--- config.mk ---
export PLATFORM = asap7
export DESIGN_NAME = memory_writeback_stage_flat
export DESIGN_NICKNAME = d
export VERILOG_FILES = /design/src/rtl/memory_writeback_stage_if.sv /design/src/rtl/memory_writeback_stage.sv /design/src/flat_wrapper.sv
export SDC_FILE = /design/constraint.sdc
export NUM_CORES = 1
export LEC_CHECK = 0
export ABC_AREA = 1
export BUFFER_PORTS_ARGS = -buffer_cell BUFx4_ASAP7_75t_R
export CAP_MARGIN = 20
export CORE_MARGIN = 1
export CORE_UTILIZATION = 40
export CORNER = BC
export CTS_CLUSTER_DIAMETER = 30
export CTS_CLUSTER_SIZE = 16
export DETAILED_ROUTE_END_ITERATION = 8
export GPL_TIMING_DRIVEN = 0
export HOLD_SLACK_MARGIN = 5.0
export PLACE_DENSITY = 0.72
export SYNTH_ARGS = -nofsm -noshare
export SYNTH_HDL_FRONTEND = slang
export SYNTH_SLANG_ARGS = --single-unit
--- constraint.sdc ---
# times in ps, capacitances in fF
create_clock -name CLK -period 219 [get_ports CLK]
set_input_delay 21.9 -clock CLK [delete_from_list [all_inputs] [get_ports CLK]]
set_output_delay 21.9 -clock CLK [all_outputs]
set_load 5 [all_outputs]
--- src/rtl/memory_writeback_stage_if.sv ---
// Bundle of EX/MEM latch inputs, dcache request/response and MEM/WB outputs
// shared between the memory_writeback_stage and its environment.
interface memory_writeback_stage_if;
  logic        valid_MEM;
  logic        RegWr_MEM;
  logic        memtoReg_MEM;
  logic        memWr_MEM;
  logic        halt_MEM;
  logic [4:0]  wsel_MEM;
  logic [31:0] alu_MEM;
  logic [31:0] store_MEM;
  logic        flush;
  logic        dhit;
  logic [31:0] dmemload;
  logic        dmemREN;
  logic        dmemWEN;
  logic [31:0] dmemaddr;
  logic [31:0] dmemstore;
  logic        mem_stall;
  logic        RegWr_WB;
  logic [4:0]  wsel_WB;
  logic [31:0] wdat_WB;
  logic        halt_WB;
  logic        mem_err;

  modport master (
    output valid_MEM, RegWr_MEM, memtoReg_MEM, memWr_MEM, halt_MEM,
           wsel_MEM, alu_MEM, store_MEM, flush, dhit, dmemload,
    input  dmemREN, dmemWEN, dmemaddr, dmemstore, mem_stall,
           RegWr_WB, wsel_WB, wdat_WB, halt_WB, mem_err
  );

  modport slave (
    input  valid_MEM, RegWr_MEM, memtoReg_MEM, memWr_MEM, halt_MEM,
           wsel_MEM, alu_MEM, store_MEM, flush, dhit, dmemload,
    output dmemREN, dmemWEN, dmemaddr, dmemstore, mem_stall,
           RegWr_WB, wsel_WB, wdat_WB, halt_WB, mem_err
  );
endinterface

--- src/rtl/memory_writeback_stage.sv ---
// MIPS memory stage with dcache handshake, stall generation, watchdog and
// the MEM/WB pipeline register.
module memory_writeback_stage #(
  parameter int TIMEOUT = 256,
  parameter int CNT_W   = 9
) (
  input  logic CLK,
  input  logic nRST,
  memory_writeback_stage_if.slave bus
);

  localparam logic [1:0] IDLE   = 2'd0;
  localparam logic [1:0] BUSY   = 2'd1;
  localparam logic [1:0] HALTED = 2'd2;

  logic [1:0]       state;
  logic [CNT_W-1:0] counter;
  logic             live;
  logic             req;

  // Flush can only kill an instruction before its request has been issued.
  assign live = bus.valid_MEM & ~(bus.flush & (state == IDLE));
  assign req  = live & ~bus.halt_MEM & (bus.memtoReg_MEM | bus.memWr_MEM)
              & (state != HALTED);

  assign bus.dmemREN   = req & bus.memtoReg_MEM;
  assign bus.dmemWEN   = req & bus.memWr_MEM & ~bus.memtoReg_MEM;
  assign bus.dmemaddr  = bus.alu_MEM;
  assign bus.dmemstore = bus.store_MEM;
  assign bus.mem_stall = req & ~bus.dhit;

  always_ff @(posedge CLK) begin
    if (!nRST) begin
      state       <= IDLE;
      counter     <= '0;
      bus.mem_err <= 1'b0;
      bus.halt_WB <= 1'b0;
    end else begin
      case (state)
        IDLE: begin
          if (live & bus.halt_MEM) begin
            state       <= HALTED;
            bus.halt_WB <= 1'b1;
          end else if (req & ~bus.dhit) begin
            state   <= BUSY;
            counter <= CNT_W'(1);
          end
        end
        BUSY: begin
          if (bus.dhit) begin
            state   <= IDLE;
            counter <= '0;
          end else begin
            // Watchdog saturates at TIMEOUT and keeps the pipeline frozen.
            if (counter != CNT_W'(TIMEOUT))
              counter <= counter + CNT_W'(1);
            if (counter == CNT_W'(TIMEOUT))
              bus.mem_err <= 1'b1;
          end
        end
        HALTED: state <= HALTED;
        default: state <= IDLE;
      endcase
    end
  end

  always_ff @(posedge CLK) begin
    if (!nRST) begin
      bus.RegWr_WB <= 1'b0;
      bus.wsel_WB  <= '0;
      bus.wdat_WB  <= '0;
    end else if (bus.mem_stall | (state == HALTED)) begin
      bus.RegWr_WB <= 1'b0;
    end else begin
      bus.RegWr_WB <= live & bus.RegWr_MEM & ~bus.halt_MEM;
      bus.wsel_WB  <= bus.wsel_MEM;
      bus.wdat_WB  <= bus.memtoReg_MEM ? bus.dmemload : bus.alu_MEM;
    end
  end

endmodule
--- src/flat_wrapper.sv ---
// flat-port wrapper written by rule: the top's interface ports become plain ports
module memory_writeback_stage_flat 
#(
  parameter int TIMEOUT = 256,
  parameter int CNT_W   = 9
)
  (CLK, nRST, bus_valid_MEM, bus_RegWr_MEM, bus_memtoReg_MEM, bus_memWr_MEM, bus_halt_MEM, bus_wsel_MEM, bus_alu_MEM, bus_store_MEM, bus_flush, bus_dhit, bus_dmemload, bus_dmemREN, bus_dmemWEN, bus_dmemaddr, bus_dmemstore, bus_mem_stall, bus_RegWr_WB, bus_wsel_WB, bus_wdat_WB, bus_halt_WB, bus_mem_err);
  memory_writeback_stage_if bus_i ();
  input  logic CLK;
  input  logic nRST;
  input wire logic [$bits(bus_i.valid_MEM)-1:0] bus_valid_MEM;
  input wire logic [$bits(bus_i.RegWr_MEM)-1:0] bus_RegWr_MEM;
  input wire logic [$bits(bus_i.memtoReg_MEM)-1:0] bus_memtoReg_MEM;
  input wire logic [$bits(bus_i.memWr_MEM)-1:0] bus_memWr_MEM;
  input wire logic [$bits(bus_i.halt_MEM)-1:0] bus_halt_MEM;
  input wire logic [$bits(bus_i.wsel_MEM)-1:0] bus_wsel_MEM;
  input wire logic [$bits(bus_i.alu_MEM)-1:0] bus_alu_MEM;
  input wire logic [$bits(bus_i.store_MEM)-1:0] bus_store_MEM;
  input wire logic [$bits(bus_i.flush)-1:0] bus_flush;
  input wire logic [$bits(bus_i.dhit)-1:0] bus_dhit;
  input wire logic [$bits(bus_i.dmemload)-1:0] bus_dmemload;
  output wire logic [$bits(bus_i.dmemREN)-1:0] bus_dmemREN;
  output wire logic [$bits(bus_i.dmemWEN)-1:0] bus_dmemWEN;
  output wire logic [$bits(bus_i.dmemaddr)-1:0] bus_dmemaddr;
  output wire logic [$bits(bus_i.dmemstore)-1:0] bus_dmemstore;
  output wire logic [$bits(bus_i.mem_stall)-1:0] bus_mem_stall;
  output wire logic [$bits(bus_i.RegWr_WB)-1:0] bus_RegWr_WB;
  output wire logic [$bits(bus_i.wsel_WB)-1:0] bus_wsel_WB;
  output wire logic [$bits(bus_i.wdat_WB)-1:0] bus_wdat_WB;
  output wire logic [$bits(bus_i.halt_WB)-1:0] bus_halt_WB;
  output wire logic [$bits(bus_i.mem_err)-1:0] bus_mem_err;
  assign bus_i.valid_MEM = bus_valid_MEM;
  assign bus_i.RegWr_MEM = bus_RegWr_MEM;
  assign bus_i.memtoReg_MEM = bus_memtoReg_MEM;
  assign bus_i.memWr_MEM = bus_memWr_MEM;
  assign bus_i.halt_MEM = bus_halt_MEM;
  assign bus_i.wsel_MEM = bus_wsel_MEM;
  assign bus_i.alu_MEM = bus_alu_MEM;
  assign bus_i.store_MEM = bus_store_MEM;
  assign bus_i.flush = bus_flush;
  assign bus_i.dhit = bus_dhit;
  assign bus_i.dmemload = bus_dmemload;
  assign bus_dmemREN = bus_i.dmemREN;
  assign bus_dmemWEN = bus_i.dmemWEN;
  assign bus_dmemaddr = bus_i.dmemaddr;
  assign bus_dmemstore = bus_i.dmemstore;
  assign bus_mem_stall = bus_i.mem_stall;
  assign bus_RegWr_WB = bus_i.RegWr_WB;
  assign bus_wsel_WB = bus_i.wsel_WB;
  assign bus_wdat_WB = bus_i.wdat_WB;
  assign bus_halt_WB = bus_i.halt_WB;
  assign bus_mem_err = bus_i.mem_err;
  memory_writeback_stage #(.TIMEOUT(TIMEOUT), .CNT_W(CNT_W)) u_core (.CLK(CLK), .nRST(nRST), .bus(bus_i));
endmodule
==> impl_results.md, run 1 <==
- GRT Overall Usage: roughly 8.5%
- Gate count of the mapped netlist: between 400 and 500
- Synthesized Nets: 515
- Gr ovfl total: 0
- Post-DRT Antenna Nets: 0
- Unique cell type count in the Yosys netlist: 27
- Register area share after synthesis: a little under a third
- Crit. End Element: output pin
- First-pass GRT wire length: ~1800 um
- CP Buf/Inv Count: 2
- Die footprint: about 160 sq um
- Total number of vias: 3939
- Max Cap Violations: 0
- Most frequent cells in the layout: BUFx4 (189), BUFx2 (85), INVx1 (56)
- Initial DRC count: 65
- Port-buffer cells: 182
- CP max FO: 4
- # DRC: 0
- Worst-Skew Late Latency: approximately 43 ps
- Setup-failing EPs final: 0
- Routability cong.: around 0.53
- CTS tree: built
- Root buf cell: BUFx4
- Asr flop ratio synth: 0%
- Post-Route Setup TNS: 0 ps
- Commonest non-fill, non-tap cell in the layout: BUFx4
- Die W: around 13 um
- Cts bufs inserted: 5
- Final Power: roughly 1.0 mW
- Unrepaired setup endpoints after global routing: false
- Drt via density: about 5.7
- Drt total wl: roughly 1200 um
- FF+latch count, synth: approximately 50
- DP HPWL: ~1000 um
- Vias in the first global route: about 4000
- Fraction of layout cells with a size suffix above 1: approximately 57%
- Slew Limit Headroom: ~77%
- LEAKAGE: 43.6 nW
- Core area: between 100 and 150 sq um
- Worst vdd ir: about 6200 uV
- Most common flop cell mapped by yosys: DFFHQNx1
- Clk slew on worst S/H paths: roughly 21 ps
- F_max: ~4700 MHz
- Fill cell count: about 650
- Critical path required time: around 200 ps
- Crit path cell chain: INVx3, NAND2x2, OAI21x1, NOR2x2, AND3x1, BUFx4
- Worst-margin pin slew: 73.1 ps
- H-Tree Depth: 2
- Routed length per instance: 1.69 um
- Largest net degree at the start of global routing: 15
- Outcome: finished, final reports clean
- CTS Sinks: between 50 and 60
- Clock Skew: around 3.0 ps
- Max clock buf depth: 2
- Synth Cell Area: approximately 47 sq um
- Worst min-delay path class: input pin to flop
- Nets@finish: just over 700
- Fin crit period: 212 ps
- Worst path slowest cell: DFFHQNx2
- Setup crit start kind: flop
- DR pass1 iterations: 4
- Arrival @ worst endpoint: about 190 ps
- # diodes: 0
- Num rows: 39
- Worst Hold Margin: 7.20 ps
- Initial core utilization: 41.3%
- Area delta synth->final: 49.0%
- Synth warn: 1
- WS Path Type: flop to output pin
- Die Y: about 13 um
- Slowest stage delay, CP: approximately 54 ps
- Final hold vios: 0
- Fin. max-slew vios: 0
- Period utilisation layout: ~97%
- Pwr/cell area: between 10000 and 15000 mW/mm^2
- Ports: between 200 and 250
- Mapped Avg Cell Area: about 0.12 sq um
- CP delay by family, top: flip-flops
[per-stage QoR]
stage,utilization (%),cell area [sq um],cells,setup WS [ps]
2_1_floorplan,-,46.7,405,26.9
3_3_place_gp,59.7,67.5,665,12.9
3_5_place_dp,59.7,67.5,665,12.0
4_1_cts,60.9,69.0,680,2.06
5_1_grt,61.5,69.5,686,1.10
6_report,61.5,69.5,686,7.37
[registers in the layout, indices dropped and copies added, names as in the netlist]
name and flops:
u_core.bus.RegWr_WB 1, u_core.bus.mem_err 1, u_core.bus.wdat_WB 32, u_core.bus.wsel_WB 5, u_core.state 2, u_core.bus.halt_WB 1, u_core.counter 9
[report_power, final]
group | internal (mW) | leakage (nW) | switching [mW]
combinational | 0.205 | 34.6 | 0.204
clock | 0.0975 | 0.696 | 0.108
sequential | 0.383 | 8.31 | 0.0210
total | 0.686 | 43.6 | 0.333
[final cells by class]
class / count / area [sq um] / area share, %
Multi-Input combinational cell: 210 / 22.2 / 31.9
Timing Repair Buffer: 195 / 19.7 / 28.3
Sequential cell: 51 / 14.9 / 21.4
Buffer: 86 / 7.03 / 10.1
Inverter: 58 / 2.60 / 3.73
Tap cell: 78 / 2.27 / 3.27
Clock buffer: 8 / 0.889 / 1.28
[layer usage]
| metal | vias up | share of wire, % | global-route usage (%) | wire [um] |
|---|---|---|---|---|
| M1 | 1618 | - | - | - |
| M2 | 1898 | 35 | 17.7 | 403 |
| M3 | 278 | 45 | 16.5 | 521 |
| M4 | 145 | 10 | 3.42 | 118 |
| M5 | 0 | 9.8 | 4.26 | 113 |
| M6 | 0 | 0 | 0 | 0 |
| M7 | - | 0 | 0 | 0 |
[cell usage after synthesis, types with 2 or more instances]
cell	number	area (sq um)
NAND3x2	2	0.583
NOR2x1	7	0.612
INVx1	56	2.45
OA21x2	3	0.306
BUFx4f	4	0.467
DFFHQNx1	51	14.9
NAND2x1	18	1.57
XOR2x2	4	0.642
AO21x1	36	3.15
AOI21x1	48	5.60
OAI21x1	40	4.67
INVx3	2	0.146
BUFx12f	2	0.525
BUFx2	76	5.54
BUFx4	2	0.204
BUFx6f	2	0.292
AND2x2	38	3.32
AND3x1	5	0.437
[path summary, 6_finish.rpt]
kind,from,endpoint,slack [ps],cells past startpoint
setup / recovery,u_core.state[1],bus_dmemWEN,7,6
hold / removal,bus_wsel_MEM[1],u_core.bus.wsel_WB[1],7,4
setup reg to reg,u_core.state[0],u_core.counter[3],11,9
hold reg to reg,u_core.bus.wdat_WB[27],u_core.bus.wdat_WB[27],36,1
[tightest hold or removal path, cell delays in order]
cell     delay, ps
BUFx2           10
BUFx4           17
OAI21x1          8
AOI21x1          5
[cell families (layout without fill, tap and decap cells)]
kind of cell	after synthesis	after routing	synth area share, %
buffers and inverters	144	347	20.6
AO/OA/AOI/OAI	130	130	30.2
AND/OR/NAND/NOR	76	76	15.9
flip-flops	51	51	31.9
XOR/XNOR	4	4	1.37
[repair_timing]
action | 4_1_cts | 5_1_grt
endpoints found under the setup margin | 2 | 2
setup buffers | 0 | 6
hold endpoints to repair | 6 | 0
pin swaps | 0 | 2
hold buffers | 7 | 0
gates resized for setup | 2 | 0
No activity file was read; power rests on OpenSTA's default activity.
==> run 2, diff against run 1 <==
Clock period 219 ps to 215 ps, I/O delays scaled along.
==> impl_results.md, run 2 (same netlist as run 1, synthesis figures left out) <==
- Outcome: finished, final reports clean
- Max Cap Violations: 0 (unchanged)
- Fin crit period: 210 ps
- LEAKAGE: 43.9 nW (+0.66%)
- DR pass1 iterations: 4 (unchanged)
- Biggest regs: u_core.bus.wdat_WB (32), u_core.counter (9), u_core.bus.wsel_WB (5)
- CTS tree: built
- Ports: 217 (unchanged)
- Post-Route Setup TNS: 0 ps (unchanged)
- Initial DRC count: 61 (-6.2%)
- Most frequent cells in the layout: BUFx4 (188), BUFx2 (85), INVx1 (56)
- Routability cong.: 0.526 (unchanged)
- Fin. max-slew vios: 0 (unchanged)
- H-Tree Depth: 2 (unchanged)
- Clk slew on worst S/H paths: 21 ps (about the same)
- Clock Skew: 3.06 ps (+0.0881 ps)
- Unrepaired setup endpoints after global routing: true
- Port-buffer cells: 182 (unchanged)
- Critical path required time: 194 ps (-4 ps)
- Vias in the first global route: 4019 (+0.075%)
- Commonest non-fill, non-tap cell in the layout: BUFx4
- Largest net degree at the start of global routing: 15 (unchanged)
- Post-DRT Antenna Nets: 0 (unchanged)
- Worst-Skew Late Latency: 43 ps (about the same)
- DR WL M4: 119 um (+0.85%)
- GRT Overall Usage: 8.54% (+0.013 points)
- CP max FO: 4 (unchanged)
- F_max: between 4000 and 5000 MHz
- Max reg flops: 32 (unchanged)
- Largest Register: u_core.bus.wdat_WB
- WL M3: 518 um (-0.58%)
- Fraction of layout cells with a size suffix above 1: 56.8% (+0.071 points)
- Nets@finish: 718 (+0.14%)
- Total number of vias: 3925 (-0.36%)
- Setup-failing EPs final: 0 (unchanged)
- # diodes: 0 (unchanged)
- Core area: 113 sq um (unchanged)
- Slowest stage delay, CP: 54 ps (about the same)
- DP HPWL: 1010 um (unchanged)
- Die W: 12.8 um (unchanged)
- Crit. End Element: output pin
- Setup crit start kind: flop
- Drt total wl: 1150 um (-0.26%)
- Cts bufs inserted: 5 (unchanged)
- Root buf cell: BUFx4
- Period utilisation layout: 97.6%
- First-pass GRT wire length: 1840 um (+0.11%)
- Worst Hold Margin: 6.77 ps (-0.425 ps)
- Arrival @ worst endpoint: 188 ps (about the same)
- Slew Limit Headroom: 77.2% (about the same)
- Final hold vios: 0 (unchanged)
- M2 wire length: 402 um (-0.25%)
- Pwr/cell area: 14900 mW/mm^2 (+1.7%)
- Max clock buf depth: 2 (unchanged)
- Initial core utilization: 41.3% (unchanged)
- Drt via density: 5.71 (-0.50%)
- Die footprint: 164 sq um (unchanged)
- Worst-margin pin slew: 73.0 ps (-0.0723 ps)
- Die Y: 12.8 um (unchanged)
- CTS Sinks: 51 (unchanged)
- Setup slack, reg-to-reg: 8 ps (-3 ps)
- # DRC: 0 (unchanged)
- Gr ovfl total: 0 (unchanged)
- Routed length per instance: 1.68 um (-0.40%)
- Worst path slowest cell: DFFHQNx2
- Worst vdd ir: 6270 uV (+2.0%)
- Crit path cell chain: INVx3, NAND2x2, OAI21x1, NOR2x2, AND3x1, BUFx4f
- Worst min-delay path class: input pin to flop
- WS Path Type: flop to output pin
- Num rows: 39 (unchanged)
- Area delta synth->final: 49.3%
- CP Buf/Inv Count: 2 (unchanged)
- CP delay by family, top: flip-flops
==> run 2: metal layers <==
| layer | vias to the layer above | share of wire (%) | GRT usage (%) |
|---|---|---|---|
| M7 | - | 0 | 0 |
| M6 | 0 | 0 | 0 |
| M2 | 1878 | 35 | 17.7 |
| M3 | 282 | 45 | 16.6 |
| M4 | 145 | 10 | 3.42 |
| M5 | 0 | 9.8 | 4.26 |
| M1 | 1620 | - | - |
==> run 2: power by group <==
group	switching, mW	total [mW]	internal, mW
Combinational	0.208	0.418	0.210
Sequential	0.0214	0.411	0.390
Clock	0.111	0.210	0.0993
Total	0.340	1.04	0.699
==> run 2: what timing repair did <==
item,4_1_cts,5_1_grt
setup buffers,2,5
hold buffers,7,0
pin swaps,0,4
resized for setup,2,2
hold endpoints to repair,6,0
setup endpoints to repair,2,2
==> run 2: cell type report <==
type / instances / area (sq um)
sequential: 51 / 14.9
buffer: 86 / 7.03
tap: 78 / 2.27
timing repair buffer: 196 / 19.8
inverter: 58 / 2.60
multi-input combinational: 210 / 22.2
clock buffer: 8 / 0.889
fill: 648 / 43.4
==> run 2: worst reg2reg max path, delay by kind of cell (launching register included) <==
kind,cells,stage delay [ps]
DFF,1,58
and+or+nand+nor,3,53
buffers and inverters,3,45
AOI/OAI and AO/OA,3,40
==> run 2: per-stage QoR <==
| stage | total power, mW | cells | cell area (sq um) | util, % | setup WS [ps] |
|---|---|---|---|---|---|
| 6_report | 1.04 | 687 | 69.7 | 61.6 | 5.23 |
| 5_1_grt | 1.07 | 687 | 69.7 | 61.6 | -0.780 |
| 4_1_cts | 1.04 | 682 | 69.1 | 61.1 | 0.568 |
| 3_3_place_gp | 0.836 | 665 | 67.5 | 59.7 | 8.86 |
| 2_1_floorplan | 0.678 | 405 | 46.7 | - | 22.9 |
| 3_5_place_dp | 0.838 | 665 | 67.5 | 59.7 | 7.97 |
==> run 2: worst paths after layout <==
path	start	endpoint	cells after the start
min reg2reg	u_core.bus.wdat_WB[27]	u_core.bus.wdat_WB[27]	1
max	u_core.state[1]	bus_dmemWEN	6
min	bus_wsel_MEM[1]	u_core.bus.wsel_WB[1]	4
max reg2reg	u_core.state[0]	u_core.counter[3]	9
==> run 3, diff against run 2 <==
Settings changed: ABC_AREA 1 to unset, PLACE_DENSITY 0.72 to 0.73.
==> impl_results.md, run 3 <==
- CP delay by family, top: flip-flops
- Total number of vias: 4004 (+2.0%)
- Num rows: 38 (-2.6%)
- Largest net degree at the start of global routing: 15 (unchanged)
- Commonest cells post-synth: BUFx2 (84), AO21x1 (74), INVx1 (52)
- Initial core utilization: 41.1% (-0.16 points)
- Initial DRC count: 98 (+61%)
- Clock power frac: 18.2% (-2.0 points)
- Worst min-delay path class: input pin to flop
- Adder-Cell Fraction of Synth Area: 0% (unchanged)
- Fill cell count: 643 (-0.77%)
- F_max: 4860 MHz (+1.9%)
- Fin. max-slew vios: 0 (unchanged)
- GRT Overall Usage: 9.02% (+0.48 points)
- Area delta synth->final: 50.7%
- Setup-failing EPs final: 0 (unchanged)
- Top routing layer in use: M5
- Biggest regs: u_core.bus.wdat_WB (32), u_core.counter (9), u_core.bus.wsel_WB (5)
- FF+latch count, synth: 51 (unchanged)
- Pwr/cell area: 14400 mW/mm^2 (-3.3%)
- Max clock buf depth: 2 (unchanged)
- Most common flop cell mapped by yosys: DFFHQNx1
- Crit. End Element: output pin
- # diodes: 0 (unchanged)
- Place WS: 13.8 ps (+5.87 ps)
- Max Cap Violations: 0 (unchanged)
- Drt total wl: 1180 um (+1.9%)
- DR WL M4: 173 um (+45%)
- Max reg flops: 32 (unchanged)
- Gr ovfl total: 0 (unchanged)
- Int Pwr: 0.659 mW (-5.8%)
- Slew Limit Headroom: 87.5% (+10 points)
- Post-Route Setup TNS: 0 ps (unchanged)
- Routability cong.: 0.561 (+6.5%)
- Logic pwr share: 40.6% (+0.4 points)
- Net Switching: 0.301 mW (-12%)
- Largest family of logic cells by synthesized area: compound AO/OA/AOI/OAI gates
- Xor-xnor portion of the synthesized cell area: 1.82% (+0.44 points)
- Crit path cell chain: INVx2, AO21x1, OA211x2, AND2x2, BUFx4
- Register area share after synthesis: 33.7% (+1.8 points)
- Critical path required time: 194 ps (about the same)
- Core area: 107 sq um (-5.0%)
- Post-DRT Antenna Nets: 0 (unchanged)
- CTS Sinks: 51 (unchanged)
- Port-buffer cells: 182 (unchanged)
- Most frequent cells in the layout: BUFx4 (182), BUFx2 (98), AO21x1 (74)
- Outcome: finished, final reports clean
- LEAKAGE: 44.1 nW (+0.66%)
- Final Power: 0.960 mW (-7.6%)
- M2 wire length: 376 um (-6.5%)
- Unrepaired setup endpoints after global routing: false
- # DRC: 0 (unchanged)
- DP HPWL: 978 um (-3.0%)
- Mapped Avg Cell Area: 0.111 sq um (-3.5%)
- Reg power frac: 41.2% (+1.6 points)
- Period utilisation layout: 95.8% (-1.8 points)
- Simple-gate portion of the synthesized area: 14.3% (-1.7 points)
- Asr flop ratio synth: 0% (unchanged)
- Synth warn: 1 (unchanged)
- Ports: 217 (unchanged)
- Slowest stage delay, CP: 49 ps (-5 ps)
- Dominant cells by area after synthesis: DFFHQNx1 (34%), AO21x1 (15%), BUFx2 (14%)
- Largest Register: u_core.bus.wdat_WB
- Compound-cell area share of the yosys netlist: 29.3% (-0.89 points)
- Cts bufs inserted: 5 (unchanged)
- Clk slew on worst S/H paths: 32 ps (+11 ps)
- CP max FO: 4 (unchanged)
- Fin crit period: 206 ps (-3.87 ps)
- WL M3: 513 um (-0.97%)
- Vias in the first global route: 4113 (+2.3%)
- CP Buf/Inv Count: 2 (unchanged)
- Arrival @ worst endpoint: 184 ps (-4 ps)
- H-Tree Depth: 2 (unchanged)
- Die W: 12.5 um (-2.3%)
- Die footprint: 156 sq um (-4.5%)
- Gate count of the mapped netlist: 397 (-2.0%)
- Switching share of power: 31.3% (-1.4 points)
- DR pass1 iterations: 2 (-2)
- Worst path slowest cell: DFFHQNx1
- Drt via density: 5.94 (+4.0%)
- Worst-Skew Late Latency: 42 ps (-2 ps)
- Unique cell type count in the Yosys netlist: 24 (-11%)
- Share of the synthesized area in the top cell type: 33.7% (+1.8 points)
- Synthesized Nets: 507 (-1.6%)
- Die Y: 12.5 um (-2.3%)
- Fraction of layout cells with a size suffix above 1: 64.4% (+7.6 points)
- CTS tree: built
- Setup ws final: 9.10 ps (+3.87 ps)
- Nets@finish: 707 (-1.5%)
- Routed length per instance: 1.74 um (+3.9%)
- Setup crit start kind: flop
- Commonest non-fill, non-tap cell in the layout: BUFx4
- Count leader, synth: BUFx2
- Worst vdd ir: 5390 uV (-14%)
- Worst-margin pin slew: 40.0 ps (-33.0 ps)
- First-pass GRT wire length: 1830 um (-0.70%)
- Synth Cell Area: 44.2 sq um (-5.4%)
- Clock Skew: 3.24 ps (+0.187 ps)
- Synth area leader: DFFHQNx1
- WS Path Type: flop to output pin
- Final hold vios: 0 (unchanged)
- Root buf cell: BUFx2
==> run 3: cell types whose count changed in the layout (fill, tap and decap cells not counted), sizes merged, moves of 4 or more <==
cell,previous run,this run
NAND2,19,6
OR3,0,4
XOR2,4,0
XNOR2,0,5
OA211,1,40
AO21,37,74
NOR2,8,3
INV,58,52
AOI21,48,4
OAI22,0,5
OAI21,40,1
==> run 3: repair_timing <==
| action | in CTS | in global routing |
|---|---|---|
| cloned | 0 | 0 |
| hold endpoints to repair | 7 | 0 |
| setup endpoints to repair | 2 | 22 |
| hold buffers | 8 | 0 |
| setup buffers | 2 | 2 |
| gates resized for setup | 1 | 2 |
==> run 3: stage by stage <==
| step | std cells | hold slack [ps] | utilization [%] | area (sq um) |
|---|---|---|---|---|
| detailed placement | 655 | 42.3 | 60.4 | 65.0 |
| finish | 674 | 9.87 | 62.0 | 66.6 |
| global route | 674 | 8.46 | 62.0 | 66.6 |
| floorplan | 397 | 24.3 | - | 44.2 |
| CTS | 673 | 8.31 | 61.8 | 66.5 |
| global placement | 655 | 42.5 | 60.4 | 65.0 |
==> run 3: worst min-delay path: cells and delay by family <==
family | cells | cell delay [ps]
AOI/OAI and AO/OA | 1 | 8
buffers and inverters | 2 | 34
==> run 3: per-layer routing <==
layer / track usage [%] / up-vias
M7: 0 / -
M1: - / 1651
M2: 17.0 / 1932
M3: 17.2 / 295
M5: 4.04 / 0
M6: 0 / 0
M4: 6.30 / 126
==> run 3: cell type report <==
cell class,instances,area [sq um],share of cell area [%]
multi-input cells,203,20.1,30.1
repair buffers,194,19.6,29.4
flip-flops and latches,51,14.9,22.3
plain buffers,90,6.91,10.4
inverters,52,2.29,3.44
well taps,76,2.22,3.33
clock buffers,8,0.671,1.01
==> run 3: cell families after synthesis <==
logic type                after synthesis
buffers and inverters                 143
AOI/OAI and AO/OA                     128
and+or+nand+nor                        70
DFF                                    51
xor gates and xnor gates                5
==> run 3: final timing paths <==
path	end	slack [ps]	start	cells after the start
max	bus_mem_stall	9	u_core.state[0]	5
min	u_core.counter[3]	10	nRST	3
max reg2reg	u_core.bus.wdat_WB[0]	11	u_core.state[0]	7
min reg2reg	u_core.counter[8]	47	u_core.counter[8]	2
==> run 3: power by group through the flow <==
stage / sequential, mW / clock [mW] / combinational (mW)
2_1_floorplan: 0.407 / 0 / 0.233
3_3_place_gp: 0.408 / 0 / 0.385
3_5_place_dp: 0.408 / 0 / 0.387
4_1_cts: 0.395 / 0.177 / 0.391
5_1_grt: 0.397 / 0.186 / 0.404
6_report: 0.395 / 0.175 / 0.390
